**config.mk**
```make
export PLATFORM = asap7
export DESIGN_NAME = full_adder_4b
export DESIGN_NICKNAME = d
export VERILOG_FILES = /design/src/rtl/full_adder_4b.sv
export SDC_FILE = /design/constraint.sdc
export NUM_CORES = 1
export LEC_CHECK = 0
export ABC_AREA = 1
export BUFFER_PORTS_ARGS = -buffer_cell BUFx2_ASAP7_75t_R
export CAP_MARGIN = 20
export CORE_AREA = 0.5 0.5 4.6 4.8
export CORNER = TC
export DETAILED_ROUTE_END_ITERATION = 16
export DIE_AREA = 0 0 5.1 5.3
export GPL_TIMING_DRIVEN = 0
export PLACE_DENSITY = 0.78
export REMOVE_ABC_BUFFERS = 1
export SLEW_MARGIN = 20
export SYNTH_ARGS = -nofsm -noshare
export SYNTH_HDL_FRONTEND = slang
export SYNTH_HIERARCHICAL = 1
export SYNTH_MINIMUM_KEEP_SIZE = 0
export SYNTH_SLANG_ARGS = --single-unit
```
**constraint.sdc**
```tcl
# times in ps, capacitances in fF
create_clock -name clk -period 610 [get_ports clk]
set_input_delay 30.5 -clock clk [delete_from_list [all_inputs] [get_ports clk]]
set_output_delay 30.5 -clock clk [all_outputs]
set_load 1 [all_outputs]
```
**src/rtl/full_adder_4b.sv**
```systemverilog
//-----------------------------------------------------------------------------
// full_adder_4b
//
// Purpose:
//   Parameterised ripple-carry adder. It has a carry-in, a carry-out and a
//   two's-complement overflow flag. The sum and flags are combinational, so
//   downstream ALU logic can use them in the same cycle. A registered copy of
//   the result is also provided for pipelined consumers. That copy is
//   qualified by valid and adds zero and negative flags.
//
// Parameters:
//   WIDTH         operand/result width in bits (>= 2), default 4
//
// Ports:
//   clk           clock, registers update on the rising edge
//   rst           asynchronous, active-high reset (registered stage only)
//   A, B          operands (unsigned or two's complement)
//   Cin           carry-in
//   F             combinational sum, A + B + Cin mod 2^WIDTH
//   Cout          combinational carry-out of the MSB
//   overflow      combinational two's-complement overflow
//   in_valid      capture strobe for the registered stage
//   F_q           registered F
//   Cout_q        registered Cout
//   ovf_q         registered overflow
//   zero_q        registered (F == 0)
//   neg_q         registered F[WIDTH-1]
//   out_valid     registered in_valid
//
// Optional feature (macro STICKY_OVF_EN):
//   sticky_clr    in:  clears ovf_sticky at a clock edge (clear wins over set)
//   ovf_sticky    out: sets when an edge captures overflow=1 with in_valid=1
//   When the macro is undefined, these ports and the sticky logic are absent.
//-----------------------------------------------------------------------------
`timescale 1ns/1ps

module full_adder_4b_cell (
    input  logic a,
    input  logic b,
    input  logic ci,
    output logic s,
    output logic co
);
    logic p;

    always_comb begin
        p  = a ^ b;
        s  = p ^ ci;
        co = (a & b) | (p & ci);
    end
endmodule

module full_adder_4b #(
    parameter int unsigned WIDTH = 4
) (
    input  logic             clk,
    input  logic             rst,
    input  logic [WIDTH-1:0] A,
    input  logic [WIDTH-1:0] B,
    input  logic             Cin,
    output logic             Cout,
    output logic             overflow,
    output logic [WIDTH-1:0] F,
    input  logic             in_valid,
    output logic [WIDTH-1:0] F_q,
    output logic             Cout_q,
    output logic             ovf_q,
    output logic             zero_q,
    output logic             neg_q,
    output logic             out_valid
`ifdef STICKY_OVF_EN
    ,
    input  logic             sticky_clr,
    output logic             ovf_sticky
`endif
);
    localparam int unsigned MSB = WIDTH - 1;

    //-------------------------------------------------------------------------
    // Combinational ripple-carry chain
    //-------------------------------------------------------------------------
    logic [WIDTH:0]   carry;
    logic [WIDTH-1:0] sum;

    assign carry[0] = Cin;

    for (genvar i = 0; i < WIDTH; i++) begin : g_cell
        full_adder_4b_cell u_cell (
            .a  (A[i]),
            .b  (B[i]),
            .ci (carry[i]),
            .s  (sum[i]),
            .co (carry[i+1])
        );
    end

    logic ovf_c;
    logic zero_c;

    always_comb begin
        // Cin contributes to the sum only. Overflow is judged from the operand
        // signs against the sign of the result.
        ovf_c  = (A[MSB] == B[MSB]) && (sum[MSB] != A[MSB]);
        zero_c = (sum == '0);
    end

    assign F        = sum;
    assign Cout     = carry[WIDTH];
    assign overflow = ovf_c;

    //-------------------------------------------------------------------------
    // Registered result stage
    //-------------------------------------------------------------------------
    logic [WIDTH-1:0] f_d,    f_q;
    logic             cout_d, cout_q;
    logic             ovf_d,  ovf_q_r;
    logic             zero_d, zero_q_r;
    logic             neg_d,  neg_q_r;
    logic             vld_q;

    always_comb begin
        f_d    = f_q;
        cout_d = cout_q;
        ovf_d  = ovf_q_r;
        zero_d = zero_q_r;
        neg_d  = neg_q_r;
        if (in_valid) begin
            f_d    = sum;
            cout_d = carry[WIDTH];
            ovf_d  = ovf_c;
            zero_d = zero_c;
            neg_d  = sum[MSB];
        end
    end

    // The zero flag resets to 1 so that it is consistent with F_q == 0.
    always_ff @(posedge clk or posedge rst) begin
        if (rst) begin
            f_q      <= '0;
            cout_q   <= 1'b0;
            ovf_q_r  <= 1'b0;
            zero_q_r <= 1'b1;
            neg_q_r  <= 1'b0;
            vld_q    <= 1'b0;
        end else begin
            f_q      <= f_d;
            cout_q   <= cout_d;
            ovf_q_r  <= ovf_d;
            zero_q_r <= zero_d;
            neg_q_r  <= neg_d;
            vld_q    <= in_valid;
        end
    end

    assign F_q       = f_q;
    assign Cout_q    = cout_q;
    assign ovf_q     = ovf_q_r;
    assign zero_q    = zero_q_r;
    assign neg_q     = neg_q_r;
    assign out_valid = vld_q;

`ifdef STICKY_OVF_EN
    //-------------------------------------------------------------------------
    // Sticky overflow: a clear on the same edge overrides a new set
    //-------------------------------------------------------------------------
    logic sticky_d, sticky_q;

    always_comb begin
        sticky_d = sticky_q;
        if (in_valid && ovf_c) begin
            sticky_d = 1'b1;
        end
        if (sticky_clr) begin
            sticky_d = 1'b0;
        end
    end

    always_ff @(posedge clk or posedge rst) begin
        if (rst) begin
            sticky_q <= 1'b0;
        end else begin
            sticky_q <= sticky_d;
        end
    end

    assign ovf_sticky = sticky_q;
`endif

endmodule

```
==> flow_summary.json, run 1 <==
{
  "hpwlAfterDp_um": 90.70,
  "grt_max_degree": 15,
  "hold_path_class": "in -> async",
  "ys_warn_count": 36,
  "ir_drop_uv": 1060,
  "gr-total-overflow": 0,
  "firstDrtPassIters": 2,
  "clock_path_buffers": 2,
  "ff2ff_path_depth": 2,
  "arrival_ps": 327,
  "final_cell_mix": "29 x BUFx2, 14 x INVx1, 8 x DFFASRHQNx1, 8 x TIEHIx1, 8 x INVx3",
  "fin_ws_ps": 252.4,
  "rsz0062_at_grt": "no",
  "fin_crit_sh_pct": 58.62,
  "fin_worst_skew_ps": 0,
  "synth_top_area_share_pct": 41.85,
  "cts_setup_buffers": 0,
  "postCtsHoldBufs": 0,
  "tightest_slew_ps": 65.58,
  "ff2ff_setup_slack_ps": 487,
  "die_h_um": 5.300,
  "cts-buffers-inserted": 3,
  "stdcell_area_um2": 10.21,
  "final_hold_viol_count": 0,
  "drt-total-wl_um": 96,
  "rows": 15,
  "tritoncts": "done",
  "clk_latency_ps": 36,
  "critPathKind": "in -> out",
  "timing.fmax_mhz": 2797,
  "power_density_nw_per_um2": 4428,
  "max-slew-margin-rel_pct": 79.51,
  "drtIter0Drc": 9,
  "drc": 0,
  "area_growth_pct": 40.85,
  "postPlaceCellArea_um2": 9.987,
  "grt_pass1_wl_um": 180,
  "r2r_end": "zero_q",
  "drv_slew": 0,
  "ys_types": 17,
  "critical_path.startpoint_type": "input pin",
  "maxCapViolCount": 0,
  "gp_congestion": 0.4929,
  "placement.io_buffers": 26,
  "setup_viol": 0,
  "ant_nets": 0,
  "leakage_uw": 0.006143,
  "cts.sinks": 8,
  "synth.area.top_cells": "DFFASRHQNx1 42%, FAx1 11%, INVx1 8.5%",
  "grt_pass1_vias": 496,
  "ys_seq_area_share_pct": 41.85,
  "die_area_um2": 27.03,
  "setup_tns_ps": 0,
  "synth_top_area_cell": "DFFASRHQNx1",
  "ioPinCount": 27,
  "clk_pin_slew_ps": 14,
  "nets": 107,
  "vias_per_cell": 4.000,
  "syn_area_um2": 7.246,
  "vias": 476,
  "run_status": "finished clean",
  "avgRoutedWirePerCell_um": 0.8067,
  "power_uw": 45.19,
  "diodes": 0,
  "path_max_fanout": 5,
  "grt_usage_pct": 5.569,
  "final_layout_size_suffix_gt1_share_pct": 47.19,
  "design.core.area_um2": 16.40,
  "start_util_pct": 44.18,
  "clockRootBuffer": "BUFx2",
  "reg2reg_from": "zero_q",
  "ctsResizeCount": 0,
  "synth_seq_cells": 8,
  "fin_crit_ps": 357.6,
  "syn_inst": 55,
  "post-place-ws_ps": 248.4,
  "syn_avg_cell_area_um2": 0.1317,
  "final_common_cell": "BUFx2",
  "die_width_um": 5.100,
  "worst-endpoint-required_ps": 580,
  "h-tree-depth": 1,
  "cp-end-kind": "output pin"
}
worst max path at each step:
| stage | cells past startpoint | start | slack (ps) | to |
|---|---|---|---|---|
| 4_1_cts | 14 | B[0] | 249 | overflow |
| 3_3_place_gp | 14 | B[0] | 253 | overflow |
| 2_1_floorplan | 12 | B[0] | 298 | overflow |
| 5_1_grt | 14 | B[0] | 230 | overflow |
| 3_5_place_dp | 14 | B[0] | 248 | overflow |
| 6_report | 14 | B[0] | 252 | overflow |
synthesized netlist by cell type:
| cell | instances |
|---|---|
| INVx1 | 14 |
| FAx1 | 4 |
| INVx3 | 8 |
| OAI21x1 | 3 |
| AO21x1 | 2 |
| AOI21x1 | 1 |
| BUFx12f | 1 |
| NAND2x2 | 1 |
| BUFx2 | 1 |
| NOR2x1 | 5 |
| NAND2x1 | 1 |
| OR2x4 | 1 |
| AO21x2 | 2 |
| TIEHIx1 | 1 |
| OR3x1 | 1 |
| DFFASRHQNx1 | 8 |
| OA21x2 | 1 |
worst max-delay path: stages:
cell and delay [ps]:
BUFx2 18, FAx1 31, INVx3 12, FAx1 30, INVx3 12, FAx1 31, INVx3 12, FAx1 60
INVx3 22, INVx1 12, OAI21x1 14, NAND2x1 13, INVx1 10, BUFx2 18
cells by family after synthesis:
family / after synthesis / share of synthesized area, %
flip-flops: 8 / 41.85
AND/OR/NAND/NOR: 9 / 12.07
buffers and inverters: 24 / 21.13
other: 1 / 0.6036
adder cells (fa/ha/maj): 4 / 11.27
AO/OA/AOI/OAI: 9 / 13.08
registers in the layout, indices dropped and copies added (netlist names):
register / cells
Cout_q: 1
ovf_q: 1
out_valid: 1
neg_q: 1
F_q: 3
zero_q: 1
layer usage:
metal	up-vias	wire, um	global-route usage [%]
M1	202	-	-
M5	0	10	5.491
M7	-	0	0
M3	31	43	9.180
M2	230	33	12.14
M6	0	0	0
M4	13	9	1.239
final cells by class:
class / count / area (um2)
fill: 112 / 6.197
sequential: 8 / 3.033
multi-input combinational: 22 / 2.639
timing repair buffer: 26 / 1.895
inverter: 22 / 1.196
tap: 30 / 0.8748
tie: 8 / 0.3499
clock buffer: 3 / 0.2187
power breakdown:
group	switching [uW]	internal, uW	total (uW)
Sequential	1.18	15.3	16.4
Clock	4.51	5.00	9.51
Combinational	10.2	9.08	19.2
stage by stage:
| step | utilization [%] | std cells | hold WS (ps) |
|---|---|---|---|
| after floorplan | - | 60 | 20.12 |
| after global placement | 60.89 | 116 | 45.90 |
| after detailed placement | 60.89 | 116 | 46.05 |
| after CTS | 62.22 | 119 | 5.838 |
| after global routing | 62.22 | 119 | 5.240 |
| final | 62.22 | 119 | 5.144 |
Power figures use the tool's default switching activity.
==> run 2, diff against run 1 <==
--- a/config.mk
+++ b/config.mk
@@ -8,12 +8,12 @@
 export ABC_AREA = 1
 export BUFFER_PORTS_ARGS = -buffer_cell BUFx2_ASAP7_75t_R
 export CAP_MARGIN = 20
-export CORE_AREA = 0.5 0.5 4.6 4.8
+export CORE_MARGIN = 0.5
+export CORE_UTILIZATION = 45
 export CORNER = TC
 export DETAILED_ROUTE_END_ITERATION = 16
-export DIE_AREA = 0 0 5.1 5.3
 export GPL_TIMING_DRIVEN = 0
-export PLACE_DENSITY = 0.78
+export PLACE_DENSITY = 0.79
 export REMOVE_ABC_BUFFERS = 1
 export SLEW_MARGIN = 20
 export SYNTH_ARGS = -nofsm -noshare
==> constraint.sdc (replaced) <==
# times in ps, capacitances in fF
create_clock -name clk -period 340 [get_ports clk]
set_input_delay 17 -clock clk [delete_from_list [all_inputs] [get_ports clk]]
set_output_delay 17 -clock clk [all_outputs]
set_load 1 [all_outputs]
==> flow_summary.json, run 2 (synthesized netlist as in run 1, its figures left out) <==
{
  "rows": 14,
  "ir_drop_uv": 1658,
  "tightest_slew_ps": 68.07,
  "path_cells": "BUFx12f -> FAx1 -> INVx3 -> FAx1 -> INVx3 -> FAx1 -> INVx3 -> FAx1 -> INVx3 -> INVx2 -> OAI21x1 -> NAND2x1 -> INVx1 -> BUFx3",
  "crit_family": "adder cells",
  "clock_path_buffers": 2,
  "setup_viol": 0,
  "drt-total-wl_um": 117,
  "fin_crit_sh_pct": 97.37,
  "vias_per_cell": 4.417,
  "postPlaceCellArea_um2": 9.929,
  "cp-end-kind": "output pin",
  "critPathKind": "in -> out",
  "clk_pin_slew_ps": 15,
  "final_cell_mix": "26 x BUFx2, 13 x INVx1, 8 x DFFASRHQNx1, 8 x TIEHIx1, 8 x INVx3",
  "worst-endpoint-required_ps": 323,
  "ioPinCount": 27,
  "largest_register_ffs": 3,
  "vias": 530,
  "clk_latency_ps": 36,
  "wl_m3_um": 67,
  "h-tree-depth": 1,
  "diodes": 0,
  "tritoncts": "done",
  "grt_max_degree": 15,
  "drtIter0Drc": 8,
  "arrival_ps": 314,
  "avgRoutedWirePerCell_um": 0.9750,
  "grt_pass1_vias": 540,
  "die_width_um": 5.012,
  "maxCapViolCount": 0,
  "critical_path.startpoint_type": "input pin",
  "timing.fmax_mhz": 3021,
  "hold_path_class": "in -> reg",
  "clockRootBuffer": "BUFx2",
  "multi_input_area_um2": 2.639,
  "hpwlAfterDp_um": 96.80,
  "route.m4.wl_um": 8,
  "n_fill_cell": 93,
  "max-slew-margin-rel_pct": 78.73,
  "seq_area_um2": 3.033,
  "die_area_um2": 25.12,
  "nets": 110,
  "fin_crit_ps": 331.1,
  "dp.cells": 114,
  "grt_pass1_wl_um": 186,
  "worst-path-buf-inv": 8,
  "rsz0062_at_grt": "yes",
  "power_density_nw_per_um2": 7974,
  "cts.sinks": 8,
  "drv_slew": 0,
  "path_max_fanout": 4,
  "gp_congestion": 0.5411,
  "placement.io_buffers": 26,
  "die_h_um": 5.012,
  "final_cell_count_no_fill": 120,
  "final_common_cell": "BUFx2",
  "final_hold_viol_count": 0,
  "design.core.area_um2": 14.90,
  "ant_nets": 0,
  "m2Wirelength_um": 34,
  "run_status": "finished clean",
  "leakage_uw": 0.007028,
  "start_util_pct": 48.63,
  "final_layout_size_suffix_gt1_share_pct": 50.00,
  "post-place-ws_ps": 5.121,
  "gr-total-overflow": 0,
  "max_stage_delay_ps": 64,
  "fin_ws_ps": 8.939,
  "grt_usage_pct": 6.629,
  "fin_worst_skew_ps": 0,
  "routed.top_layer": "M5",
  "cp_slowest_cell": "FAx1",
  "area_growth_pct": 48.09,
  "drc": 0,
  "stdcell_area_um2": 10.73,
  "firstDrtPassIters": 2,
  "cts-buffers-inserted": 3,
  "setup_tns_ps": 0
}
run 2: per-stage QoR:
step / hold slack (ps) / util [%] / power [uW]
CTS: 3.417 / 68.59 / 82.48
finish: 3.893 / 72.02 / 85.57
global route: 1.952 / 72.02 / 89.08
detailed placement: 32.86 / 66.63 / 65.08
global placement: 32.19 / 66.63 / 64.48
floorplan: 6.624 / - / 50.95
run 2: cell type report:
cell class | instances | share of cell area (%)
well taps | 28 | 7.609
tie cells | 8 | 3.261
repair buffers | 29 | 22.96
multi-input cells | 22 | 24.59
inverters | 22 | 11.28
clock buffers | 3 | 2.038
flip-flops and latches | 8 | 28.26
run 2: path summary, 6_finish.rpt:
kind / startpoint / end / slack (ps) / depth (start not counted)
max: A[0] / overflow / 9 / 14
min: in_valid / out_valid / 4 / 1
max reg2reg: zero_q / zero_q / 214 / 2
min reg2reg: F_q[2] / F_q[2] / 72 / 2
max in group asynchronous: rst / zero_q / 290 / 3
min in group asynchronous: rst / neg_q / 9 / 3
run 2: per-layer routing:
metal	vias up	GRT usage, %
M1	208	-
M2	274	12.41
M3	35	13.12
M4	13	2.256
M5	0	4.883
M6	0	0
M7	-	0
run 2: power breakdown:
| group | leakage (uW) | switching, uW | internal (uW) | total (uW) |
|---|---|---|---|---|
| combinational | 0.00543 | 19.5 | 19.0 | 38.5 |
| sequential | 0.00139 | 2.15 | 27.4 | 29.5 |
| clock | 0.000205 | 8.53 | 8.99 | 17.5 |
| total | 0.00703 | 30.2 | 55.3 | 85.6 |
run 2: repair_timing:
item | in CTS | in global routing
resized for setup | 0 | 11
endpoints found under the setup margin | 0 | 1
hold endpoints to repair | 8 | 0
setup buffers | 0 | 2
hold buffers | 1 | 0
==> run 3, diff against run 2 <==
--- a/config.mk
+++ b/config.mk
@@ -9,11 +9,11 @@
 export BUFFER_PORTS_ARGS = -buffer_cell BUFx2_ASAP7_75t_R
 export CAP_MARGIN = 20
 export CORE_MARGIN = 0.5
-export CORE_UTILIZATION = 45
+export CORE_UTILIZATION = 40
 export CORNER = TC
 export DETAILED_ROUTE_END_ITERATION = 16
 export GPL_TIMING_DRIVEN = 0
-export PLACE_DENSITY = 0.79
+export PLACE_DENSITY = 0.72
 export REMOVE_ABC_BUFFERS = 1
 export SLEW_MARGIN = 20
 export SYNTH_ARGS = -nofsm -noshare
==> flow_summary.json, run 3 (synthesized netlist as in run 1, its figures left out) <==
{
  "p_comb_share_pct": 44.0,
  "die_width_um": 5.256,
  "tightest_slew_ps": 67.62,
  "drtIter0Drc": 8,
  "design.core.area_um2": 17.06,
  "hpwlAfterDp_um": 94.40,
  "vias_per_cell": 4.270,
  "drc": 0,
  "maxCapViolCount": 0,
  "m2_usage_pct": 10.39,
  "grt_max_degree": 15,
  "grt_pass1_vias": 498,
  "rows": 15,
  "clockRootBuffer": "BUFx2",
  "seqPwrFrac_pct": 34.9,
  "clock_path_buffers": 2,
  "final_hold_viol_count": 0,
  "die_area_um2": 27.63,
  "p_clk_share_pct": 21.0,
  "grt_usage_pct": 5.459,
  "start_util_pct": 42.48,
  "setup_tns_ps": 0,
  "grt_pass1_wl_um": 186,
  "final_layout_size_suffix_gt1_share_pct": 50.00,
  "drv_slew": 0,
  "fin_crit_sh_pct": 97.05,
  "avgRoutedWirePerCell_um": 0.8279,
  "area_growth_pct": 45.08,
  "max-slew-margin-rel_pct": 78.87,
  "path_max_fanout": 4,
  "vias": 521,
  "grt_busiest_layer": "M2",
  "p_sw_share_pct": 35.43,
  "ir_drop_uv": 1779,
  "fin_crit_ps": 330.0,
  "power_uw": 84.35,
  "tritoncts": "done",
  "n_fill_cell": 108,
  "critical_path.startpoint_type": "input pin",
  "final_common_cell": "BUFx2",
  "setup_viol": 0,
  "p_sw_uw": 29.88,
  "fin_worst_skew_ps": 0,
  "cts.sinks": 8,
  "gr-usage-m3_pct": 9.512,
  "ioPinCount": 27,
  "cp-end-kind": "output pin",
  "die_h_um": 5.256,
  "leakage_uw": 0.006551,
  "power_density_nw_per_um2": 8024,
  "placement.io_buffers": 26,
  "clk_pin_slew_ps": 14,
  "p_int_uw": 54.46,
  "nets": 110,
  "arrival_ps": 313,
  "critPathKind": "in -> out",
  "fin_util_pct": 61.62,
  "clk_latency_ps": 37,
  "diodes": 0,
  "drt-total-wl_um": 101,
  "final_cell_mix": "27 x BUFx2, 13 x INVx1, 8 x DFFASRHQNx1, 8 x TIEHIx1, 8 x INVx3",
  "grtUsagem4_pct": 1.546,
  "gp_congestion": 0.5134,
  "h-tree-depth": 1,
  "timing.fmax_mhz": 3031,
  "worst-endpoint-required_ps": 323,
  "ant_nets": 0,
  "hold_path_class": "in -> reg",
  "largest_register_ffs": 3,
  "firstDrtPassIters": 4,
  "run_status": "finished clean",
  "cts-buffers-inserted": 3,
  "gr-total-overflow": 0
}
==> run 3: cell types whose count changed in the layout (fill, tap and decap cells not counted) <==
cell	change
BUFx12f	-1
BUFx2	+1
BUFx3	+2
BUFx4f	-1
BUFx6f	-1
==> run 3: final cells by class <==
class	instances	area (um2)	share of cell area (%)
flip-flops and latches	8	3.033	28.85
repair buffers	29	2.187	20.80
well taps	30	0.8748	8.322
tie cells	8	0.3499	3.329
clock buffers	3	0.2187	2.080
multi-input cells	22	2.639	25.10
inverters	22	1.210	11.51
==> run 3: repair_timing <==
action                                 4_1_cts  5_1_grt
setup endpoints to repair                    0        1
setup buffers                                0        2
resized for setup                            0        4
hold buffers                                 1        0
endpoints found under the hold margin        8        0
==> run 3: final timing paths <==
check / slack [ps] / startpoint / depth (start not counted) / endpoint
max: 10 / Cin / 14 / overflow
min: 3 / in_valid / 1 / out_valid
max reg2reg: 217 / zero_q / 2 / zero_q
min reg2reg: 68 / ovf_q / 3 / ovf_q
max in group asynchronous: 293 / rst / 3 / zero_q
min in group asynchronous: 8 / rst / 3 / ovf_q
==> run 3: stage by stage <==
step           std cells  setup WS [ps]  area, um2  hold slack (ps)
2_1_floorplan         60          48.91      7.217            6.624
3_3_place_gp         116          10.01      9.987            32.49
3_5_place_dp         116          5.141      9.987            32.87
4_1_cts              120          5.041      10.28            2.612
5_1_grt              122         -2.760      10.51            3.279
6_report             122          10.04      10.51            3.027
==> run 3: power by group through the flow <==
stage / Combinational (uW) / Clock, uW / Sequential (uW)
after global placement: 34.7 / 0 / 29.9
after global routing: 39.4 / 18.5 / 29.7
after floorplan: 21.2 / 0 / 29.7
after CTS: 35.4 / 17.8 / 29.5
final: 37.1 / 17.8 / 29.5
after detailed placement: 35.1 / 0 / 30.0
==> run 3: worst max-delay path: stages <==
cell,delay (ps)
BUFx3,16
FAx1,31
INVx3,13
FAx1,33
INVx3,13
FAx1,31
INVx3,13
FAx1,61
INVx3,22
INVx2,10
OAI21x1,13
NAND2x1,12
INVx1,9
BUFx3,17
==> run 3: routing by layer <==
metal / wire length, um / part of all wire [%]
M3: 48 / 48
M6: 0 / 0
M2: 33 / 33
M5: 11 / 11
M7: 0 / 0
M4: 8 / 7.9
